`src/rtl/cla_word_sequencer.sv`:
```
// Multi-precision add/subtract over one shared 16-bit CLA, LSW first; out_valid rises WORDS cycles after accept.
// Backpressure: result is held in DONE until out_ready; in_ready is high only in IDLE, commands are never queued.
module CLA16bit (
    input  logic [15:0] A,
    input  logic [15:0] B,
    input  logic        Cin,
    output logic [15:0] S,
    output logic        Cout,
    output logic        PG,
    output logic        GG
);
    logic [15:0] p;
    logic [15:0] g;
    logic [3:0]  bp;
    logic [3:0]  bg;
    logic [4:0]  bc;
    logic [16:0] c;

    assign p = A ^ B;
    assign g = A & B;

    always_comb begin
        for (int k = 0; k < 4; k++) begin
            bp[k] = &p[4*k +: 4];
            bg[k] = g[4*k+3] | (p[4*k+3] & g[4*k+2]) | (p[4*k+3] & p[4*k+2] & g[4*k+1])
                  | (p[4*k+3] & p[4*k+2] & p[4*k+1] & g[4*k]);
        end
    end

    // Second-level lookahead across the four 4-bit groups
    assign bc[0] = Cin;
    assign bc[1] = bg[0] | (bp[0] & Cin);
    assign bc[2] = bg[1] | (bp[1] & bg[0]) | (bp[1] & bp[0] & Cin);
    assign bc[3] = bg[2] | (bp[2] & bg[1]) | (bp[2] & bp[1] & bg[0]) | (bp[2] & bp[1] & bp[0] & Cin);
    assign bc[4] = bg[3] | (bp[3] & bg[2]) | (bp[3] & bp[2] & bg[1]) | (bp[3] & bp[2] & bp[1] & bg[0])
                 | (bp[3] & bp[2] & bp[1] & bp[0] & Cin);

    always_comb begin
        c = '0;
        for (int k = 0; k < 4; k++) begin
            c[4*k] = bc[k];
            for (int j = 0; j < 3; j++)
                c[4*k+j+1] = g[4*k+j] | (p[4*k+j] & c[4*k+j]);
        end
        c[16] = bc[4];
    end

    assign S    = p ^ c[15:0];
    assign Cout = bc[4];
    assign PG   = &bp;
    assign GG   = bg[3] | (bp[3] & bg[2]) | (bp[3] & bp[2] & bg[1]) | (bp[3] & bp[2] & bp[1] & bg[0]);
endmodule

module cla_word_sequencer #(
    parameter int WORDS = 4
) (
    input  logic                  clk,
    input  logic                  rst_n,
    input  logic                  in_valid,
    output logic                  in_ready,
    input  logic [16*WORDS-1:0]   A,
    input  logic [16*WORDS-1:0]   B,
    input  logic                  Cin,
    input  logic                  Sub,
    output logic [16*WORDS-1:0]   S,
    output logic                  Cout,
    output logic                  Ovf,
    output logic                  Zero,
    output logic                  AllProp,
    output logic                  out_valid,
    input  logic                  out_ready
);
    localparam int W  = 16 * WORDS;
    localparam int IW = $clog2(WORDS);

    typedef enum logic [1:0] {IDLE, RUN, DONE} state_t;

    state_t          state;
    state_t          state_nxt;
    logic [W-1:0]    a_reg;
    logic [W-1:0]    beff_reg;
    logic [IW-1:0]   idx;
    logic            carry;
    logic            prop;
    logic            last;
    logic [15:0]     cla_s;
    logic            cla_cout;
    logic            cla_pg;
    logic            cla_gg;
    logic            unused_gg;

    assign last      = (idx == IW'(WORDS - 1));
    assign unused_gg = cla_gg;

    CLA16bit u_cla (
        .A    (a_reg[{idx, 4'b0000} +: 16]),
        .B    (beff_reg[{idx, 4'b0000} +: 16]),
        .Cin  (carry),
        .S    (cla_s),
        .Cout (cla_cout),
        .PG   (cla_pg),
        .GG   (cla_gg)
    );

    always_ff @(posedge clk or negedge rst_n) begin
        if (!rst_n) state <= IDLE;
        else        state <= state_nxt;
    end

    always_comb begin
        state_nxt = state;
        case (state)
            IDLE:    if (in_valid)  state_nxt = RUN;
            RUN:     if (last)      state_nxt = DONE;
            DONE:    if (out_ready) state_nxt = IDLE;
            default:                state_nxt = IDLE;
        endcase
    end

    always_comb begin
        in_ready  = (state == IDLE);
        out_valid = (state == DONE);
    end

    always_ff @(posedge clk or negedge rst_n) begin
        if (!rst_n) begin
            a_reg    <= '0;
            beff_reg <= '0;
            idx      <= '0;
            carry    <= 1'b0;
            prop     <= 1'b0;
            S        <= '0;
            Cout     <= 1'b0;
            Ovf      <= 1'b0;
            AllProp  <= 1'b0;
        end else begin
            case (state)
                IDLE: if (in_valid) begin
                    a_reg    <= A;
                    beff_reg <= B ^ {W{Sub}};
                    carry    <= Cin ^ Sub;
                    idx      <= '0;
                    prop     <= 1'b1;
                end
                RUN: begin
                    S[{idx, 4'b0000} +: 16] <= cla_s;
                    carry <= cla_cout;
                    prop  <= prop & cla_pg;
                    if (last) begin
                        Cout    <= cla_cout;
                        Ovf     <= (a_reg[W-1] == beff_reg[W-1]) & (cla_s[15] != a_reg[W-1]);
                        AllProp <= prop & cla_pg;
                    end else begin
                        idx <= idx + 1'b1;
                    end
                end
                default: ;
            endcase
        end
    end

    assign Zero = ~|S;
endmodule

```
`config.mk`:
```
export PLATFORM = ihp-sg13g2
export DESIGN_NAME = cla_word_sequencer
export DESIGN_NICKNAME = d
export VERILOG_FILES = /design/src/rtl/cla_word_sequencer.sv
export SDC_FILE = /design/constraint.sdc
export NUM_CORES = 1
export LEC_CHECK = 0
export BUFFER_PORTS_ARGS = -buffer_cell sg13g2_buf_2
export CORE_ASPECT_RATIO = 1.5
export CORE_MARGIN = 22
export CORE_UTILIZATION = 56
export CTS_CLUSTER_DIAMETER = 80
export DETAILED_ROUTE_END_ITERATION = 12
export PLACE_DENSITY = 0.79
export SLEW_MARGIN = 20
export SYNTH_ARGS = -nofsm -noshare
export SYNTH_HDL_FRONTEND = slang
export SYNTH_SLANG_ARGS = --single-unit
```
`constraint.sdc`:
```
create_clock -name clk -period 2.6 [get_ports clk]
set_input_delay 0 -clock clk [delete_from_list [all_inputs] [get_ports clk]]
set_output_delay 0 -clock clk [all_outputs]
set_load 0.005 [all_outputs]
```
==> impl_metrics.csv, run 1 <==
group,metric,value,unit
detailed_routing,via_per_inst,6.53,
finish,fill_cells,1180,
detailed_routing,drc,0,
synthesis,yosys.cell_types.count,34,
sta,finalMaxSlewViolations,0,
global_route,antenna_found_initial,0,
setup_path,startpoint_type,"register",
outcome,outcome,"finished, final reports clean",
cts,cts_max_path_buffers,3,
sta,worst_pin_slew,0.425,ns
setup_path,worstSetupPathType,"reg2reg",
setup_path,required,2.77,ns
setup_path,endpoint,"Cout",
sta,hold_ws,0.0570,ns
synthesis,ys_ff_latch,201,
synthesis,synth_cells,884,
setup_path,regToRegSetupSlack,0.05,ns
synthesis,ys.flop_type,"dfrbpq_1",
floorplanning,dieArea,50700,sq um
detailed_routing,vias,8547,
setup_path,reg2reg_to,"Cout",
cts,cts_made_buffers,31,
setup_path,r2r_start,"idx[0]",
synthesis,synth_most_common_cell,"dfrbpq_1",
sta,final.min_clock_period,2.55,ns
finish,diodes,0,
sta,fin_crit_sh,0.982,
cts,cts_sinks,201,
setup_path,crit_fanout,7,
finish,drive_gt1_frac,0.194,
global_route,grt_pass1_wl,65.6,mm
floorplanning,die-width,191,um
finish,fin_util,0.747,
cts,path_clk_slew,0.03,ns
floorplanning,core-area,32200,sq um
cts,cts_tree,"done",
place,place.gp.congestion,0.565,
place,portBuffers,203,
synthesis,synth_top_area_share,0.539,
global_route,grt_overflow_total,0,
synthesis,yosysWarnings,1,
hold_path,hold_path_class,"in2reg",
finish,nets,1440,
detailed_routing,wl_per_cell,34.0,um
synthesis,netlist_top_cells_area,"dfrbpq_1, mux2_1, xnor2_1",
setup_path,reg2regPathDepth,13,
cts,cts_htree_levels,2,
synthesis,syn_avg_cell_area,20.7,sq um
floorplanning,rows,58,
setup_path,arrival,2.72,ns
synthesis,synth.cell_area,18300,sq um
sta,setup_violations,0,
floorplanning,start_util,0.567,
cts,cts_root_buffer,"buf_8",
setup_path,cp-end-kind,"register",
detailed_routing,drt_iter0_markers,663,
detailed_routing,antenna_left,0,
global_route,grt_max_degree,9,
synthesis,yosys-top-cells-count,"dfrbpq_1, o21ai_1, nand2_1, mux2_1, xnor2_1",
floorplanning,num_tap_cells,0,
cts,clkLatencyLatePin,0.30,ns
place,hpwl,30.7,mm
sta,slew_headroom,0.830,
synthesis,ys_seq_area_frac,0.539,
global_route,globalRouteTotalUtil,0.115,
sta,max_clock_freq,392,MHz
global_route,grt_pass1_vias,8697,
floorplanning,io_pins,204,
floorplanning,fp.dieH,265,um
synthesis,synth.net_count,1018,
detailed_routing,dr.pass1.iters,5,
synthesis,yosys.area.top_type,"dfrbpq_1",
sta,fin_worst_skew,0.0157,ns
detailed_routing,drt_wl_total,44.4,mm
finish,area_growth,31.7,%
setup_path,startpoint,"idx[0]",
sta,hold_viol,0,
sta,fanout_violations,0,
flow_run,cap_viol_max_count,0,
-- per-stage QoR --
stage	cell area (sq um)	TNS, ns	setup WS (ns)	instances
floorplan	18300	0	0.450	884
global placement	20400	0	0.166	1132
detailed placement	20400	0	0.0422	1132
CTS	23900	0	0.0264	1298
global route	24000	-0.535	-0.0881	1308
finish	24000	0	0.0470	1308
-- worst min path at each step --
stage          cells past startpoint            to  slack (ns)     start
6_report                           3          prop        0.06  in_valid
2_1_floorplan                      0       AllProp         0.1     rst_n
3_3_place_gp                       2     a_reg[43]        0.19     A[43]
4_1_cts                            3  beff_reg[31]        0.01       Sub
5_1_grt                            3      state[0]        0.04  in_valid
3_5_place_dp                       2     a_reg[58]        0.19     A[58]
-- area by class of cell --
type                       count  area (sq um)  area share
clock inverter                 1          5.44    0.000226
clock buffer                  34          1430      0.0596
multi-input combinational    607          7770       0.323
timing repair buffer         451          4910       0.204
sequential                   201          9850       0.410
inverter                      14          76.2     0.00317
-- per-layer routing --
metal / share of wire / track usage / up-vias / wire length (um)
Metal5: 0.00016 / 0 / - / 7
Metal4: 0.057 / 0.00896 / 2 / 2540
Metal3: 0.40 / 0.156 / 283 / 17800
Metal2: 0.54 / 0.315 / 4086 / 24100
Metal1: - / - / 4176 / -
-- logic make-up after synthesis --
| logic type | after synthesis | synth area share |
|---|---|---|
| buf+inv | 76 | 0.0354 |
| simple gates | 242 | 0.114 |
| compound gates | 142 | 0.0754 |
| flops | 201 | 0.539 |
| xor+xnor | 97 | 0.0771 |
| mux | 126 | 0.159 |
-- critical path: stages, from the launching register on --
cell and delay (ns):
dfrbpq_1 0.22, buf_4 0.18, buf_4 0.16, mux4_1 0.29, xor2_1 0.17, nand3_1 0.25, nor4_1 0.20, a221oi_1 0.14
and3_1 0.13, o21ai_1 0.12, a22oi_1 0.19, buf_1 0.13, o21ai_1 0.11, a21o_1 0.12
-- layout by cell type, fill, tap and decap left out, types with 3 or more instances in the layout --
cell           synthesis  layout
buf_2                  3     209
a22oi_1                3       3
and3_1                 3       3
dlygate4sd3_1          0     131
nand3_1                9       9
inv_1                 14      15
mux4_1                31      31
buf_1                 53     105
nor2_1                24      24
nand4_1               15      15
a221oi_1              11      11
nor2b_1                4       4
or3_1                  3       3
buf_8                  1       8
o21ai_1              115     115
a21o_1                 5       5
buf_16                 2      29
xor2_1                14      14
nor4_1                22      22
nand2b_1               8       8
nand2_1              114     114
mux2_1                95      95
dfrbpq_1             201     201
and2_1                10      10
or2_1                  5       5
a21oi_1                7       7
nor3_1                19      18
buf_4                  3       3
xnor2_1               83      83
-- repair_timing --
action / 4_1_cts / 5_1_grt
setup buffers: 0 / 10
hold endpoints to repair: 129 / 0
hold buffers: 131 / 0
resized for setup: 0 / 3
endpoints found under the setup margin: 0 / 11
Power of run 1 is left out: the tool's default activity adds up to more than one toggle a clock period on the data nets, which glitch-free logic cannot reach.
==> run 2: changes to the inputs <==
--- a/config.mk
+++ b/config.mk
@@ -8,10 +8,10 @@
 export BUFFER_PORTS_ARGS = -buffer_cell sg13g2_buf_2
 export CORE_ASPECT_RATIO = 1.5
 export CORE_MARGIN = 22
-export CORE_UTILIZATION = 56
+export CORE_UTILIZATION = 41
 export CTS_CLUSTER_DIAMETER = 80
 export DETAILED_ROUTE_END_ITERATION = 12
-export PLACE_DENSITY = 0.79
+export PLACE_DENSITY = 0.6
 export SLEW_MARGIN = 20
 export SYNTH_ARGS = -nofsm -noshare
 export SYNTH_HDL_FRONTEND = slang
==> constraint.sdc (replaced) <==
create_clock -name clk -period 2.7 [get_ports clk]
set_input_delay 0 -clock clk [delete_from_list [all_inputs] [get_ports clk]]
set_output_delay 0 -clock clk [all_outputs]
set_load 0.005 [all_outputs]
==> run 2 against run 1 <==
Compared with the run above:
- worst setup slack improved by 0.14 ns
- critical path depth unchanged
- largest cell class unchanged
- global-route usage shrank 3.3 points
- clock skew is 0.011 ns lower
==> impl_metrics.csv, run 2 (same netlist as run 1, synthesis figures left out) <==
group,metric,value,unit
global_route,grt_pass1_wl,62.0,mm
hold_path,hold_path_class,"in2reg",
finish,area_growth,31.4,%
sta,max_clock_freq,399,MHz
detailed_routing,antenna_left,0,
cts,clkLatencyLatePin,0.30,ns
detailed_routing,via_per_inst,6.09,
floorplanning,num_tap_cells,0,
setup_path,cp_top_family,"simple AND/OR/NAND/NOR gates",
detailed_routing,wl_metal3,18.9,mm
global_route,grt_overflow_total,0,
detailed_routing,drc,0,
place,place.gp.congestion,0.552,
finish,final_cell_mix,"buf_2, dfrbpq_1, dlygate4sd3_1",
floorplanning,core-area,44200,sq um
setup_path,slowest_delay,0.31,ns
sta,fanout_violations,0,
setup_path,cp-end-kind,"register",
setup_path,crit_top_cell,"buf_2",
detailed_routing,drt-metal2-wl,21.6,mm
cts,cts_made_buffers,31,
floorplanning,rows,68,
sta,hold_ws,0.0362,ns
finish,nets,1439,
setup_path,regToRegSetupSlack,0.19,ns
setup_path,r2r_start,"idx[0]",
global_route,grt_pass1_vias,8573,
sta,worst_pin_slew,0.373,ns
hold_path,whs_endpoint,"beff_reg[63]",
setup_path,reg2regPathDepth,13,
cts,cts_max_path_buffers,3,
sta,fin_crit_sh,0.929,
setup_path,reg2reg_to,"Ovf",
detailed_routing,dr_wl_metal4,769,um
setup_path,crit_fanout,7,
sta,fin_worst_skew,0.00503,ns
floorplanning,die-width,216,um
place,portBuffers,203,
detailed_routing,vias,7961,
setup_path,required,2.87,ns
hold_path,holdCritStartpoint,"Sub",
outcome,outcome,"finished, final reports clean",
cts,cts_sinks,201,
floorplanning,fp.dieH,302,um
setup_path,startpoint_type,"register",
detailed_routing,wl_per_cell,31.6,um
global_route,grt_max_degree,9,
hold_path,whs_path_depth,3,
sta,finalWorstSetupSlack,0.192,ns
cts,path_clk_slew,0.03,ns
detailed_routing,drt_iter0_markers,289,
place,hpwl,32.3,mm
setup_path,worst-path-buf-inv,3,
floorplanning,start_util,0.413,
sta,hold_viol,0,
sta,setup_tns,0,ns
setup_path,slowest_stage,"mux4_1",
setup_path,crit_chain,"buf_2, buf_2, mux4_1, xor2_1, nand3_1, nor4_1, a221oi_1, and3_1, o21ai_1, a22oi_1, buf_2, or4_2, nand3_1",
sta,rsz0062_at_grt,"false",
cts,cts_root_buffer,"buf_8",
global_route,antenna_found_initial,0,
setup_path,worstSetupPathType,"reg2reg",
sta,slew_headroom,0.851,
floorplanning,io_pins,204,
sta,setup_violations,0,
cts,cts_htree_levels,2,
floorplanning,dieArea,65400,sq um
finish,drive_gt1_frac,0.191,
setup_path,arrival,2.68,ns
flow_run,cap_viol_max_count,0,
place,dp_slack,0.102,ns
global_route,globalRouteTotalUtil,0.0821,
finish,diodes,0,
cts,cts_tree,"done",
finish,layout_commonest_cell,"buf_2",
sta,finalMaxSlewViolations,0,
finish,fill_cells,2293,
sta,final.min_clock_period,2.51,ns
detailed_routing,drt_wl_total,41.2,mm
detailed_routing,dr.pass1.iters,4,
## run 2: cell count changes in the layout (fill, tap and decap cells not counted), sizes merged
| cell | previous run | this run |
|---|---|---|
| dlygate4sd3 | 131 | 130 |
## run 2: layout make-up
class | count | area [sq um] | area share
repair buffers | 450 | 4860 | 0.202
flip-flops and latches | 201 | 9850 | 0.411
multi-input cells | 607 | 7760 | 0.324
clock inverters | 1 | 5.44 | 0.000227
clock buffers | 34 | 1430 | 0.0598
inverters | 14 | 76.2 | 0.00318
## run 2: metrics by stage
stage | instance area (sq um) | util | cells
after floorplan | 18300 | - | 884
after global placement | 20400 | 0.462 | 1139
after detailed placement | 20400 | 0.462 | 1139
after CTS | 23900 | 0.542 | 1304
after global routing | 24000 | 0.543 | 1307
final | 24000 | 0.543 | 1307
## run 2: worst max-delay path by stage
| stage | end | slack [ns] | start | depth (start not counted) |
|---|---|---|---|---|
| 2_1_floorplan | S[15] | 0.55 | idx[0] | 13 |
| 3_3_place_gp | S[63] | 0.20 | idx[0] | 12 |
| 3_5_place_dp | S[15] | 0.10 | idx[0] | 12 |
| 4_1_cts | S[15] | 0.10 | idx[0] | 12 |
| 5_1_grt | Ovf | 0.04 | idx[0] | 13 |
| 6_report | Ovf | 0.19 | idx[0] | 13 |
## run 2: routing by layer
| metal | share of wire | global-route usage | vias up |
|---|---|---|---|
| Metal1 | - | - | 4178 |
| Metal3 | 0.46 | 0.132 | 86 |
| Metal2 | 0.52 | 0.203 | 3695 |
| Metal5 | 0.00012 | 0 | - |
| Metal4 | 0.019 | 0.00194 | 2 |
## run 2: worst register-to-register path, stage delays in order (launching register included)
cell	delay [ns]
dfrbpq_1	0.19
buf_2	0.17
buf_2	0.18
mux4_1	0.31
xor2_1	0.17
nand3_1	0.25
nor4_1	0.16
a221oi_1	0.16
and3_1	0.14
o21ai_1	0.12
a22oi_1	0.12
buf_2	0.11
or4_2	0.23
nand3_1	0.05
## run 2: timing repair
item	in CTS	in global routing
endpoints found under the setup margin	0	5
endpoints found under the hold margin	132	0
hold buffers	130	0
setup buffers	0	3
resized for setup	0	2
Power of run 2 is left out for the same reason.
==> run 3: changes to the inputs <==
--- a/config.mk
+++ b/config.mk
@@ -5,13 +5,14 @@
 export SDC_FILE = /design/constraint.sdc
 export NUM_CORES = 1
 export LEC_CHECK = 0
-export BUFFER_PORTS_ARGS = -buffer_cell sg13g2_buf_2
 export CORE_ASPECT_RATIO = 1.5
 export CORE_MARGIN = 22
 export CORE_UTILIZATION = 41
 export CTS_CLUSTER_DIAMETER = 80
 export DETAILED_ROUTE_END_ITERATION = 12
-export PLACE_DENSITY = 0.6
+export DONT_BUFFER_PORTS = 1
+export PLACE_DENSITY = 0.54
+export RECOVER_POWER = 25
 export SLEW_MARGIN = 20
 export SYNTH_ARGS = -nofsm -noshare
 export SYNTH_HDL_FRONTEND = slang
==> run 3 against run 2 <==
Compared with the run above:
- the flow now finishes with violations (hold timing)
- critical endpoint unchanged
- cell count down 14%
- via count down 8.2%
- maximum frequency up 1.1%
- clock skew up 0.0037 ns
- largest cell class unchanged
- sequential share of layout area up 2.1 points
- design area down 4.9%
- first-iteration DRC count up 25%
- worst setup slack better by 0.027 ns
- hold slack worse by 0.18 ns
==> impl_metrics.csv, run 3 (same netlist as run 1, synthesis figures left out) <==
group,metric,value,unit
floorplanning,rows,68,
sta,hold_viol,149,
cts,cts_made_buffers,31,
cts,cts_htree_levels,2,
global_route,antenna_found_initial,0,
place,hpwl,30.1,mm
sta,finalMaxSlewViolations,0,
finish,drive_gt1_frac,0.0428,
sta,setup_tns,0,ns
global_route,grt_pass1_wl,59.9,mm
outcome,outcome,"finished, violations left",
setup_path,slowest_stage,"mux4_1",
floorplanning,io_pins,204,
place,place.gp.congestion,0.555,
sta,fin_crit_sh,0.919,
finish,diodes,0,
setup_path,slowest_delay,0.28,ns
setup_path,cp_top_family,"simple AND/OR/NAND/NOR gates",
global_route,globalRouteTotalUtil,0.0803,
floorplanning,num_tap_cells,0,
floorplanning,start_util,0.413,
cts,cts_sinks,201,
cts,clkLatencyLatePin,0.30,ns
finish,final_cell_mix,"dfrbpq_1, dlygate4sd3_1, o21ai_1",
cts,path_clk_slew,0.03,ns
hold_path,hold_path_class,"in2async",
global_route,grt_max_degree,202,
detailed_routing,wl_per_cell,35.9,um
sta,slew_headroom,0.783,
sta,setup_violations,0,
detailed_routing,drc,0,
setup_path,crit_fanout,7,
detailed_routing,vias,7307,
setup_path,required,2.88,ns
floorplanning,die-width,216,um
sta,fin_worst_skew,0.00876,ns
finish,area_growth,24.9,%
finish,fill_cells,2311,
setup_path,startpoint_type,"register",
place,portBuffers,0,
floorplanning,fp.dieH,302,um
detailed_routing,antenna_left,0,
cts,cts_root_buffer,"buf_8",
setup_path,cp-end-kind,"register",
global_route,grt_pass1_vias,7859,
setup_path,crit_chain,"buf_2, buf_4, mux4_1, xor2_1, nand3_1, nor4_1, a221oi_1, and3_1, o21ai_1, a22oi_1, buf_4, or4_2, nand3_1",
finish,layout_commonest_cell,"dfrbpq_1",
setup_path,worst-path-buf-inv,3,
sta,final.min_clock_period,2.48,ns
flow_run,cap_viol_max_count,0,
setup_path,arrival,2.66,ns
detailed_routing,via_per_inst,6.52,
finish,nets,1252,
cts,cts_tree,"done",
sta,hold_ws,-0.141,ns
sta,max_clock_freq,403,MHz
sta,fanout_violations,0,
detailed_routing,dr.pass1.iters,4,
sta,rsz0062_at_grt,"false",
cts,cts_max_path_buffers,3,
floorplanning,core-area,44200,sq um
setup_path,worstSetupPathType,"reg2reg",
global_route,grt_overflow_total,0,
sta,worst_pin_slew,0.545,ns
detailed_routing,drt_iter0_markers,362,
floorplanning,dieArea,65400,sq um
outcome,violations,"hold timing",
detailed_routing,drt_wl_total,40.2,mm
[run 3: changes by cell type in the layout (fill, tap and decap cells not counted)]
cell / before / now
inv_4: 0 / 1
buf_1: 108 / 61
buf_4: 2 / 3
inv_2: 0 / 1
dlygate4sd3_1: 130 / 193
buf_2: 209 / 5
buf_16: 29 / 28
[run 3: layout make-up]
type	instances	area (sq um)	area share
clock buffer	33	1390	0.0609
timing repair buffer	263	3710	0.163
inverter	14	76.2	0.00334
clock inverter	3	23.6	0.00103
multi-input combinational	607	7760	0.340
sequential	201	9850	0.432
[run 3: path summary, 6_finish.rpt]
path,slack [ns],cells after the start,end,from
hold reg to reg,0.28,2,beff_reg[22],beff_reg[22]
setup / recovery,0.22,13,Ovf,idx[0]
max in group asynchronous,2.36,1,beff_reg[33],rst_n
setup reg to reg,0.22,13,Ovf,idx[0]
hold / removal,-0.14,0,beff_reg[14],rst_n
min in group clk,-0.09,2,beff_reg[60],Sub
[run 3: metrics by stage]
stage / hold slack (ns) / cell area (sq um) / cells / utilization / setup slack (ns)
2_1_floorplan: 0.0970 / 18300 / 884 / - / 0.550
3_3_place_gp: 0.130 / 18200 / 887 / 0.412 / 0.233
3_5_place_dp: 0.130 / 18200 / 887 / 0.412 / 0.161
4_1_cts: -0.145 / 22600 / 1109 / 0.513 / 0.133
5_1_grt: 0.0192 / 22800 / 1121 / 0.516 / 0.00526
6_report: -0.141 / 22800 / 1121 / 0.516 / 0.219
[run 3: metal layers]
layer   share of wire  wire length (um)  GRT usage
Metal3           0.44             17900      0.126
Metal2           0.54             21900      0.203
Metal5              0                 0          0
Metal4          0.012               465   0.000736
[run 3: repair_timing]
action	4_1_cts	5_1_grt
hold buffers	186	7
resized for setup	0	2
setup buffers	0	5
endpoints found under the hold margin	135	11
setup endpoints to repair	0	12
Power of run 3 is left out for the same reason.
